[config.mk]
export PLATFORM = asap7
export DESIGN_NAME = wave_gen_core
export DESIGN_NICKNAME = d
export VERILOG_FILES = /design/src/rtl/wave_gen_core.sv
export SDC_FILE = /design/constraint.sdc
export NUM_CORES = 1
export LEC_CHECK = 0
export BUFFER_PORTS_ARGS = -buffer_cell BUFx2_ASAP7_75t_R
export CAP_MARGIN = 10
export CORE_UTILIZATION = 50
export CORNER = BC
export CTS_CLUSTER_DIAMETER = 30
export CTS_CLUSTER_SIZE = 24
export DETAILED_ROUTE_END_ITERATION = 6
export GPL_TIMING_DRIVEN = 0
export PLACE_DENSITY = 0.78
export SETUP_SLACK_MARGIN = 5.0
export SYNTH_ARGS = -nofsm -noshare
export SYNTH_HDL_FRONTEND = slang
export SYNTH_SLANG_ARGS = --single-unit
[constraint.sdc]
# times in ps, capacitances in fF
create_clock -name clk -period 310 [get_ports clk]
set_clock_uncertainty 20 [all_clocks]
set_input_delay 15.5 -clock clk [delete_from_list [all_inputs] [get_ports clk]]
set_output_delay 15.5 -clock clk [all_outputs]
set_load 1 [all_outputs]
[src/rtl/wave_gen_core.sv]
// DDS waveform core: 16-bit phase accumulator feeding saw/square/sine shaping, attenuation and a registered DAC sample.
// Define WAVE_GEN_SINE_EN to build the quarter-wave sine table; without it wave_sel=2 outputs zero like the reserved code.
module wave_gen_core (
    input  logic        clk,
    input  logic        rst_n,
    input  logic        en,
    input  logic [1:0]  wave_sel,
    input  logic [11:0] state_freq,
    input  logic [2:0]  state_amp,
    input  logic [7:0]  state_phase,
    output logic [13:0] DAC_in
);

    logic [15:0]        r_acc;
    logic [13:0]        r_dac;

    logic [13:0]        w_phase;
    logic [13:0]        w_raw;
    logic               w_valid;
    logic signed [13:0] w_centered;
    logic signed [13:0] w_shifted;
    logic [13:0]        w_scaled;

    // The phase offset has zero low bits, so p[15:2] needs only acc[15:2].
    assign w_phase = r_acc[15:2] + {state_phase, 6'd0};

`ifdef WAVE_GEN_SINE_EN
    logic [1:0]  w_quad;
    logic [5:0]  w_idx;
    logic [12:0] w_mag;
    logic [13:0] w_sine;

    assign w_quad = w_phase[13:12];
    assign w_idx  = w_quad[0] ? (6'd63 - w_phase[11:6]) : w_phase[11:6];

    always_comb begin
        w_mag = 13'd0;
        case (w_idx)
            6'd0:  w_mag = 13'd101;   6'd1:  w_mag = 13'd301;   6'd2:  w_mag = 13'd502;   6'd3:  w_mag = 13'd703;
            6'd4:  w_mag = 13'd903;   6'd5:  w_mag = 13'd1102;  6'd6:  w_mag = 13'd1301;  6'd7:  w_mag = 13'd1499;
            6'd8:  w_mag = 13'd1696;  6'd9:  w_mag = 13'd1893;  6'd10: w_mag = 13'd2088;  6'd11: w_mag = 13'd2281;
            6'd12: w_mag = 13'd2474;  6'd13: w_mag = 13'd2665;  6'd14: w_mag = 13'd2854;  6'd15: w_mag = 13'd3041;
            6'd16: w_mag = 13'd3227;  6'd17: w_mag = 13'd3411;  6'd18: w_mag = 13'd3593;  6'd19: w_mag = 13'd3772;
            6'd20: w_mag = 13'd3950;  6'd21: w_mag = 13'd4124;  6'd22: w_mag = 13'd4297;  6'd23: w_mag = 13'd4467;
            6'd24: w_mag = 13'd4634;  6'd25: w_mag = 13'd4798;  6'd26: w_mag = 13'd4960;  6'd27: w_mag = 13'd5118;
            6'd28: w_mag = 13'd5274;  6'd29: w_mag = 13'd5426;  6'd30: w_mag = 13'd5575;  6'd31: w_mag = 13'd5720;
            6'd32: w_mag = 13'd5863;  6'd33: w_mag = 13'd6001;  6'd34: w_mag = 13'd6136;  6'd35: w_mag = 13'd6267;
            6'd36: w_mag = 13'd6395;  6'd37: w_mag = 13'd6519;  6'd38: w_mag = 13'd6638;  6'd39: w_mag = 13'd6754;
            6'd40: w_mag = 13'd6866;  6'd41: w_mag = 13'd6973;  6'd42: w_mag = 13'd7077;  6'd43: w_mag = 13'd7176;
            6'd44: w_mag = 13'd7271;  6'd45: w_mag = 13'd7361;  6'd46: w_mag = 13'd7447;  6'd47: w_mag = 13'd7528;
            6'd48: w_mag = 13'd7605;  6'd49: w_mag = 13'd7678;  6'd50: w_mag = 13'd7745;  6'd51: w_mag = 13'd7809;
            6'd52: w_mag = 13'd7867;  6'd53: w_mag = 13'd7921;  6'd54: w_mag = 13'd7969;  6'd55: w_mag = 13'd8013;
            6'd56: w_mag = 13'd8053;  6'd57: w_mag = 13'd8087;  6'd58: w_mag = 13'd8116;  6'd59: w_mag = 13'd8141;
            6'd60: w_mag = 13'd8161;  6'd61: w_mag = 13'd8176;  6'd62: w_mag = 13'd8185;  6'd63: w_mag = 13'd8190;
            default: w_mag = 13'd0;
        endcase
    end

    assign w_sine = w_quad[1] ? (14'd8192 - {1'b0, w_mag}) : (14'd8192 + {1'b0, w_mag});
`endif

    always_comb begin
        w_raw   = 14'd0;
        w_valid = 1'b0;
        case (wave_sel)
            2'd0: begin
                w_raw   = w_phase;
                w_valid = 1'b1;
            end
            2'd1: begin
                w_raw   = {14{w_phase[13]}};
                w_valid = 1'b1;
            end
`ifdef WAVE_GEN_SINE_EN
            2'd2: begin
                w_raw   = w_sine;
                w_valid = 1'b1;
            end
`endif
            default: begin
                w_raw   = 14'd0;
                w_valid = 1'b0;
            end
        endcase
    end

    // Offset binary <-> two's complement around 8192 is a flip of the MSB, so the
    // signed shift stays exact in 14 bits with no spare sign bit.
    assign w_centered = {~w_raw[13], w_raw[12:0]};
    assign w_shifted  = w_centered >>> state_amp;
    assign w_scaled   = {~w_shifted[13], w_shifted[12:0]};

    always_ff @(posedge clk) begin
        if (!rst_n) begin
            r_acc <= 16'd0;
            r_dac <= 14'd0;
        end else if (en) begin
            r_acc <= r_acc + {4'h0, state_freq};
            r_dac <= w_valid ? w_scaled : 14'd0;
        end else begin
            r_dac <= 14'd0;
        end
    end

    assign DAC_in = r_dac;

endmodule

* After elaboration in Yosys (flattened, before gate mapping) *
Index checks and enable logic that the tools add are counted.

operators by class
  equal/unequal tests = 1
  multiplexer cells = 2
  add/sub/neg operators = 2
  bitwise operators = 2
  reductions and logical operators = 3
  shift-type cells = 1

operators by type and width
  operator              number
  $pmux W14 S2          1
  $add A16 B12 Y16      1
  $add A14 B14 Y14      1
  $sshr A14 B3 Y14      1
  $reduce_and A3 Y1     1
  $eq A2 B1 Y1 const B  1
  $logic_not A2 Y1      1
  $not A1 Y1            2
  $reduce_or A2 Y1      1
  $mux W1               1

word-level totals
  bits in registers = 30
  word-level logic and storage cells = 13
  output and inout bits = 14

* Logic depth before layout (Yosys ltp) *
Gate-level depths: netlist of run 1.

  word-level depth = 5
  gate-level depth with buffers = 15
  gate-level depth less buffers = 15

* Least setup slack after synthesis of run 1 *
No wires, ideal clock.

  path kind = register -> register
  start = register r_acc[0]
  end = register r_acc[10]
  library setup time = 15.3 ps
  period minus slack after synthesis = 347.6 ps
  slack = -37.6 ps
  arrival time = 312.3 ps
  stages on the path, launching flop included = 16
  path buffers = 0
  cell sequence = DFFHQNx1 > INVx1 > AND2x2 > MAJx2 > MAJx2 > FAx1 > INVx1 > MAJx2 > MAJx2 > MAJx2 > MAJx2 > AO221x1 > AND2x2 > XNOR2x2 > OR3x1 > AND3x1

on the way
  word-level cells in the longest chain between the ends = 1

ends and longest elaborated chain
  what                    line  text
  from (decl)             14    logic [15:0] r_acc;
  from (signal assigned)  98    r_acc <= r_acc + {4'h0, state_freq};
  $add A16 B12 Y16        98

Every way passes these cells.
A chain may end at the register's enable or synchronous reset.

* Final worst setup path of run 1 *
  start = register r_acc[0]
  end = register r_acc[15]

The elaborated chain is that of the path after synthesis.

==> flow_summary.json, run 1 <==
{
  "avgSynthCellArea_um2": 0.119,
  "yosysSeqAreaShare_pct": 23.0,
  "rows": 32,
  "drv_slew": 0,
  "critPathMaxFanout": 3,
  "area_growth_syn_to_layout_pct": 20.7,
  "multi_input_area_um2": 26.0,
  "instances_no_fill": 462,
  "wl_m3_um": 339,
  "io_pins": 42,
  "ys_ff_latch": 30,
  "cpPeakStageDelay_ps": 43,
  "placed_area_um2": 42.9,
  "violations": "setup timing",
  "grt_pass1_vias": 2799,
  "grt_pass1_wl_um": 1120,
  "path_buf_inv": 2,
  "drtIter0Drc": 86,
  "p_per_area_nw_per_um2": 10300,
  "rsz0062_at_grt": "true",
  "slowest_stage": "DFFHQNx1",
  "htreeDepth": 2,
  "fmax_mhz": 2890,
  "route.m4.wl_um": 60,
  "setup_viol": 6,
  "dieWidth_um": 10.7,
  "status": "finished, violations left",
  "netlist_area_um2": 38.1,
  "final_cell_area_um2": 46.0,
  "firstDrtPassIters": 4,
  "arrival_ps": 355,
  "grt_usage_pct": 7.47,
  "start_util_pct": 50.7,
  "startpoint": "r_acc[0]",
  "port_buffers": 39,
  "wire_per_inst_um": 1.42,
  "power_leakage_nw": 32.3,
  "drt-vias-per-instance": 6.13,
  "synth_ff_type": "DFFHQNx1",
  "crit_required_ps": 319,
  "finalWeightedCongestion": 0.535,
  "clock-sinks": 30,
  "cts_tree": "built",
  "min-delay-start": "state_freq[3]",
  "path_clk_slew_ps": 22,
  "nNetsFinal": 428,
  "hp-class": "primary input to register",
  "grt_max_degree": 11,
  "critPathLaunchType": "register",
  "timing.setup.critical_path_class": "register to register",
  "clock_path_buffers": 2,
  "drc": 0,
  "dieArea_um2": 115,
  "cp_cell_sequence": "INVx1 -> AND2x2 -> MAJx2 -> MAJx2 -> FAx1 -> INVx1 -> MAJx2 -> MAJx2 -> MAJx2 -> MAJx2 -> AO221x1 -> AO31x2 -> AND3x1 -> XNOR2x2 -> AND2x2",
  "die_h_um": 10.7,
  "synthesis.nets": 351,
  "worst_pin_slew_ps": 57.0,
  "cts_inserted_buffers": 5,
  "irDropWorstVdd_uv": 2490,
  "timing.hold.ws_ps": 3.35,
  "num_antenna_cells": 0,
  "ant_nets": 0,
  "period_share_pct": 112,
  "core-area_um2": 75.1,
  "async_reset_ff_share_pct": 0,
  "reg2reg_from": "r_acc[0]",
  "grt.overflow.total": 0,
  "power_mw": 0.476,
  "place_ws_ps": -51.9,
  "vias": 2832,
  "cp_top_family": "adder cells",
  "wl_m2_um": 230,
  "synth_cell_type_count": 40,
  "clockRootBuffer": "BUFx2",
  "fin_ws_ps": -36.5,
  "cpMostUsedCell": "MAJx2",
  "critPathCaptureType": "register",
  "hpwlAfterDp_um": 522,
  "synthCells": 320,
  "cap_violations": 0,
  "relSlewSlack_pct": 82.2,
  "insertion_delay_ps": 38,
  "fin_crit_ps": 346,
  "drive_gt1_share_pct": 56.3,
  "seq_area_um2": 8.78,
  "fill_cells": 415,
  "dp_cells": 423,
  "yosys_warnings": 1,
  "drt_wl_total_um": 657,
  "finalHoldViolations": 0
}
## sequential cells by signal, summed over array words and instances (netlist names)
name and count:
r_acc 16, DAC_in 14
## per-stage QoR
step,setup TNS (ps),utilization [%]
2_1_floorplan,-155,-
4_1_cts,-180,60.4
6_report,-176,61.2
3_5_place_dp,-260,57.1
3_3_place_gp,-235,57.1
5_1_grt,-229,61.2
## area by class of cell
class                           instances  area share, %
Sequential cell                        30           19.1
Clock buffer                            8           1.27
Multi-Input combinational cell        227           56.6
Buffer                                 14           2.41
Inverter                               49           5.01
Timing Repair Buffer                   70           11.6
Tap cell                               64           4.06
## placed cells by master, fill, tap and decap left out, types with 2 or more instances in the layout
cell / n
OR3x1: 14
NOR2x1: 7
AOI22x1: 2
OAI21x1: 2
BUFx2: 74
OA31x2: 2
DFFHQNx2: 2
AND2x4: 4
INVx3: 3
XNOR2x1: 2
AND3x1: 17
AO221x1: 4
NAND2x1: 19
XOR2x2: 6
OA211x2: 21
XNOR2x2: 17
AND2x2: 26
BUFx3: 17
FAx1: 3
OA21x2: 22
INVx1: 44
AO21x1: 18
MAJx2: 14
AO31x2: 3
OR2x2: 5
AOI21x1: 7
DFFHQNx1: 28
## tightest hold or removal path, cell delays in order
cell and delay [ps]:
BUFx2 14, FAx1 13, NAND2x1 6, OA211x2 25
## power breakdown
part	internal, mW	switching [mW]
logic	0.124	0.0977
clock network	0.0339	0.0498
registers	0.160	0.00961
total	0.319	0.157
## kinds of logic after synthesis
logic type               share of synthesized area, %
adder cells (fa/ha/maj)                          6.43
flip-flops                                       23.0
XOR/XNOR                                         10.6
AO/OA/AOI/OAI                                    28.5
AND/OR/NAND/NOR                                  22.6
buffers and inverters                            8.92
## synth_stat cells (2+ instances only)
library cell,n,share of area [%]
AO21x1,18,4.1
AND3x1,17,3.9
OR3x1,14,3.2
MAJx2,14,4.8
AND2x2,27,6.2
XNOR2x2,17,7.2
INVx1,45,5.2
DFFHQNx1,30,23
OA31x2,2,1.1
XNOR2x1,2,0.92
FAx1,3,1.6
BUFx2,12,2.3
OAI21x1,2,0.61
NAND2x1,19,4.4
AOI22x1,2,0.77
OA211x2,21,6.4
OR2x2,5,1.1
INVx3,3,0.57
XOR2x2,6,2.5
NOR2x1,7,1.6
OA21x2,22,5.9
AND2x4,3,1.1
AO221x1,4,1.5
AOI21x1,7,2.1
AO31x2,3,1.8
## final timing paths
check,to,slack (ps),depth (start not counted)
worst max-delay path,r_acc[15],-36,15
worst min-delay path,r_acc[3],3,4
worst max register to register,r_acc[15],-36,15
worst min register to register,r_acc[6],35,2
## timing repair
item                                   4_1_cts  5_1_grt
hold buffers                                15        0
pin swaps                                    9        2
setup endpoints to repair                   12       11
gates cloned                                 0        0
gates resized for setup                      1        1
setup buffers                                9        7
endpoints found under the hold margin       13        0
## per-layer routing
| layer | part of all wire, % | vias to the layer above | track usage, % |
|---|---|---|---|
| M5 | 4.1 | 0 | 2.80 |
| M3 | 52 | 122 | 16.1 |
| M6 | 0 | 0 | 0 |
| M2 | 35 | 1451 | 14.9 |
| M1 | - | 1233 | - |
| M4 | 9.1 | 26 | 2.51 |
| M7 | 0 | - | 0 |
Power figures use the tool's default switching activity.
==> inputs of run 2 (changes only) <==
Settings changed: CORE_MARGIN from default to 3.
==> flow_summary.json, run 2 (synthesis results as in run 1) <==
{
  "route.m4.wl_um": 83,
  "area_growth_syn_to_layout_pct": 20.9,
  "critPathMaxFanout": 4,
  "critPathLaunchType": "register",
  "path_buf_inv": 2,
  "setup_viol": 6,
  "insertion_delay_ps": 38,
  "final_cell_area_um2": 46.0,
  "cts_tree": "built",
  "r2r_cells": 15,
  "grt_pass1_wl_um": 1190,
  "rsz0062_at_grt": "true",
  "firstDrtPassIters": 4,
  "placed_area_um2": 42.8,
  "instances_no_fill": 459,
  "holdPathStages": 4,
  "dp_cells": 421,
  "mostFrequentLayoutCells": "72 x BUFx2, 44 x INVx1, 28 x DFFHQNx1",
  "vias": 2891,
  "final_common_cell": "BUFx2",
  "num_antenna_cells": 0,
  "irDropWorstVdd_uv": 2870,
  "crit_required_ps": 320,
  "period_share_pct": 113,
  "clock_path_buffers": 2,
  "relSlewSlack_pct": 82.2,
  "fin_ws_ps": -39.5,
  "grt_pass1_vias": 2706,
  "fmax_mhz": 2860,
  "cts_inserted_buffers": 5,
  "cpPeakStageDelay_ps": 43,
  "drt_wl_total_um": 760,
  "fin_crit_ps": 350,
  "cp.depth": 15,
  "worst_pin_slew_ps": 56.8,
  "cp_cell_sequence": "INVx1 -> AND2x2 -> MAJx2 -> MAJx2 -> FAx1 -> INVx1 -> MAJx2 -> MAJx2 -> MAJx2 -> MAJx2 -> AO221x1 -> AO31x2 -> AND3x1 -> XNOR2x2 -> AND2x2",
  "core-area_um2": 72.8,
  "arrival_ps": 360,
  "power_leakage_nw": 32.4,
  "grt.overflow.total": 0,
  "hp-class": "primary input to register",
  "port_buffers": 39,
  "start_util_pct": 52.4,
  "p_per_area_nw_per_um2": 10900,
  "grt_usage_pct": 4.19,
  "timing.hold.ws_ps": 4.63,
  "hpwlAfterDp_um": 611,
  "status": "finished, violations left",
  "drv_slew": 0,
  "grt_max_degree": 11,
  "dieArea_um2": 217,
  "die_h_um": 14.7,
  "fill_cells": 390,
  "violations": "setup timing",
  "drt-vias-per-instance": 6.30,
  "drtIter0Drc": 59,
  "drc": 0,
  "io_pins": 42,
  "finalHoldViolations": 0,
  "dr.max_layer_used": "M5",
  "htreeDepth": 2,
  "cpMostUsedCell": "MAJx2",
  "cp_top_family": "adder cells",
  "dieWidth_um": 14.7,
  "drive_gt1_share_pct": 56.2,
  "largest_reg_flops": 16,
  "cap_violations": 0,
  "slowest_stage": "DFFHQNx1",
  "wl_m2_um": 263,
  "top_register": "r_acc",
  "finalWeightedCongestion": 0.533,
  "clockRootBuffer": "BUFx2",
  "clock-sinks": 30,
  "path_clk_slew_ps": 23,
  "wl_m3_um": 367,
  "ant_nets": 0,
  "tns_ps": -181,
  "timing.setup.critical_path_class": "register to register",
  "nNetsFinal": 427,
  "wire_per_inst_um": 1.66,
  "rows": 31,
  "critPathCaptureType": "register"
}
==> run 2: cell types whose count changed in the layout (fill, tap and decap cells not counted), sizes merged <==
cell,before,now
BUF,92,91
==> run 2: final timing paths <==
check / start / endpoint / slack, ps
max: r_acc[0] / r_acc[15] / -40
min: state_freq[3] / r_acc[3] / 5
max reg2reg: r_acc[0] / r_acc[15] / -40
min reg2reg: r_acc[6] / r_acc[6] / 36
==> run 2: power breakdown <==
part	switching [mW]	internal (mW)
Combinational	0.0985	0.125
Sequential	0.00974	0.160
Clock	0.0526	0.0551
==> run 2: final cells by class <==
| type | count | area (um^2) | area share [%] |
|---|---|---|---|
| Clock buffer | 8 | 0.787 | 1.71 |
| Multi-Input combinational cell | 227 | 26.0 | 56.5 |
| Sequential cell | 30 | 8.78 | 19.1 |
| Buffer | 14 | 1.11 | 2.41 |
| Inverter | 49 | 2.30 | 5.00 |
| Timing Repair Buffer | 69 | 5.25 | 11.4 |
| Tap cell | 62 | 1.81 | 3.93 |
==> run 2: through the flow <==
step | power [mW] | setup WS, ps | utilization (%)
final | 0.501 | -39.5 | 63.3
after global placement | 0.378 | -48.9 | 58.8
after CTS | 0.495 | -36.9 | 62.4
after floorplan | 0.352 | -37.2 | -
after detailed placement | 0.381 | -51.0 | 58.8
after global routing | 0.516 | -46.1 | 63.3
==> run 2: layer usage <==
layer | global-route usage [%] | vias to the layer above
M1 | - | 1232
M2 | 7.39 | 1515
M3 | 8.71 | 121
M4 | 2.50 | 23
M5 | 1.83 | 0
M6 | 0 | 0
M7 | 0 | -
==> run 2: repair_timing <==
item                                   in CTS  in global routing
endpoints found under the hold margin      13                  0
hold buffers                               15                  0
gates resized for setup                     1                  1
setup buffers                               8                  8
cloned                                      0                  0
pin swaps                                  10                  8
setup endpoints to repair                  14                 13
==> run 2: worst register-to-register path, stage delays in order, from the launching register on <==
cell	delay, ps
DFFHQNx1	43
INVx1	7
AND2x2	16
MAJx2	22
MAJx2	21
FAx1	19
INVx1	11
MAJx2	22
MAJx2	21
MAJx2	21
MAJx2	22
AO221x1	27
AO31x2	20
AND3x1	16
XNOR2x2	21
AND2x2	14
==> inputs of run 3 (changes only) <==
Settings changed: CORE_UTILIZATION 50 to 53, PLACE_DENSITY 0.78 to 0.82.
==> flow_summary.json, run 3 (synthesis results as in run 1) <==
{
  "timing.setup.critical_path_class": "register to register",
  "tns_ps": -176,
  "cts_inserted_buffers": 5,
  "slowest_stage": "DFFHQNx1",
  "hpwlAfterDp_um": 604,
  "port_buffers": 39,
  "cpMostUsedCell": "MAJx2",
  "firstDrtPassIters": 4,
  "internal_power_mw": 0.353,
  "final_util_pct": 67.6,
  "p_switching_mw": 0.159,
  "num_antenna_cells": 0,
  "htreeDepth": 2,
  "area_growth_syn_to_layout_pct": 21.0,
  "start_util_pct": 55.8,
  "violations": "setup timing",
  "critPathCaptureType": "register",
  "grt.overflow.total": 0,
  "nNetsFinal": 427,
  "relSlewSlack_pct": 82.6,
  "comb_power_share_pct": 43.3,
  "power_mw": 0.513,
  "drv_slew": 0,
  "cts_tree": "built",
  "worst_pin_slew_ps": 55.6,
  "rows": 30,
  "dp_cells": 419,
  "r2r-end": "r_acc[10]",
  "dieArea_um2": 210,
  "clock_power_share_pct": 23.5,
  "reg2reg_slack_ps": -38,
  "drtIter0Drc": 52,
  "critPathLaunchType": "register",
  "clockRootBuffer": "BUFx2",
  "cap_violations": 0,
  "fin_crit_ps": 348,
  "crit_required_ps": 320,
  "largest_reg_flops": 16,
  "hp-class": "primary input to register",
  "holdPathStages": 4,
  "wire_per_inst_um": 1.63,
  "finalHoldViolations": 0,
  "min_to": "r_acc[3]",
  "drive_gt1_share_pct": 56.2,
  "dieWidth_um": 14.5,
  "reg2reg_from": "r_acc[0]",
  "p_seq_share_pct": 33.2,
  "die_h_um": 14.5,
  "core-area_um2": 68.2,
  "finalWeightedCongestion": 0.537,
  "critPathMaxFanout": 2,
  "setup_viol": 6,
  "clock-sinks": 30,
  "min-delay-start": "state_freq[3]",
  "clock_path_buffers": 2,
  "period_share_pct": 112,
  "wl_m2_um": 271,
  "final_common_cell": "BUFx2",
  "fin_ws_ps": -38.3,
  "ant_nets": 0,
  "irDropWorstVdd_uv": 3350,
  "rsz0062_at_grt": "true",
  "status": "finished, violations left",
  "top_register": "r_acc",
  "arrival_ps": 358,
  "cp_cell_sequence": "INVx1 -> AND2x2 -> MAJx2 -> MAJx2 -> FAx1 -> INVx1 -> MAJx2 -> MAJx2 -> MAJx2 -> MAJx2 -> AO221x1 -> AND2x2 -> XNOR2x2 -> OR3x1 -> AND3x1",
  "grt_usage_pct": 4.23,
  "route.m4.wl_um": 78,
  "grt_pass1_wl_um": 1190,
  "vias": 2887,
  "fmax_mhz": 2870,
  "grt_max_degree": 11,
  "wl_m3_um": 346,
  "insertion_delay_ps": 38,
  "instances_no_fill": 457,
  "p_per_area_nw_per_um2": 11100,
  "drt-vias-per-instance": 6.32,
  "io_pins": 42,
  "drc": 0,
  "power_leakage_nw": 32.5,
  "r2r_cells": 15,
  "switching_share_pct": 31.1,
  "path_clk_slew_ps": 24,
  "grt_pass1_vias": 2727,
  "cpPeakStageDelay_ps": 42,
  "drt_wl_total_um": 747,
  "mostFrequentLayoutCells": "72 x BUFx2, 44 x INVx1, 28 x DFFHQNx1"
}
==> run 3: changes by cell type in the layout (fill, tap and decap cells not counted) <==
cell    previous run  this run
BUFx12             1         2
BUFx4f             1         0
==> run 3: worst max-delay path by stage <==
stage | from | endpoint | cells past startpoint
2_1_floorplan | r_acc[0] | r_acc[10] | 15
3_3_place_gp | r_acc[0] | r_acc[15] | 15
3_5_place_dp | r_acc[0] | r_acc[15] | 15
4_1_cts | r_acc[0] | r_acc[10] | 15
5_1_grt | r_acc[0] | r_acc[15] | 15
6_report | r_acc[0] | r_acc[10] | 15
==> run 3: through the flow <==
stage          hold WS (ps)  worst slack, ps  cell area (um^2)
6_report               3.24            -38.3              46.1
5_1_grt                2.86            -45.5              46.1
4_1_cts               0.969            -38.6              45.4
3_5_place_dp           18.5            -50.5              42.8
3_3_place_gp           18.7            -48.2              42.8
2_1_floorplan         -5.04            -37.2              38.2
==> run 3: layout make-up <==
| type | count | area [um^2] |
|---|---|---|
| timing repair buffer | 69 | 5.25 |
| fill | 349 | 22.1 |
| clock buffer | 8 | 0.904 |
| sequential | 30 | 8.78 |
| inverter | 49 | 2.30 |
| tap | 60 | 1.75 |
| buffer | 14 | 1.11 |
| multi-input combinational | 227 | 26.0 |
==> run 3: timing repair <==
item,4_1_cts,5_1_grt
endpoints found under the hold margin,13,0
gates resized for setup,1,1
setup endpoints to repair,14,12
pin swaps,8,3
hold buffers,15,0
setup buffers,7,8
gates cloned,0,0
==> run 3: power groups by stage <==
stage | logic (mW) | clock network, mW | registers (mW)
6_report | 0.222 | 0.120 | 0.170
4_1_cts | 0.215 | 0.122 | 0.170
5_1_grt | 0.231 | 0.126 | 0.171
2_1_floorplan | 0.176 | 0 | 0.176
3_5_place_dp | 0.204 | 0 | 0.177
3_3_place_gp | 0.201 | 0 | 0.177
==> run 3: per-layer routing <==
metal | track usage, % | share of wire [%]
M7 | 0 | 0
M2 | 8.36 | 36
M3 | 8.14 | 46
M6 | 0 | 0
M5 | 2.05 | 6.8
M4 | 2.15 | 10
==> run 3: critical path: cells and delay by family (launching register included) <==
| kind | cells | cell delay [ps] |
|---|---|---|
| adder cells (fa/ha/maj) | 7 | 146 |
| XOR/XNOR | 1 | 21 |
| buffers and inverters | 2 | 18 |
| AO/OA/AOI/OAI | 1 | 27 |
| AND/OR/NAND/NOR | 4 | 63 |
| flip-flops | 1 | 42 |
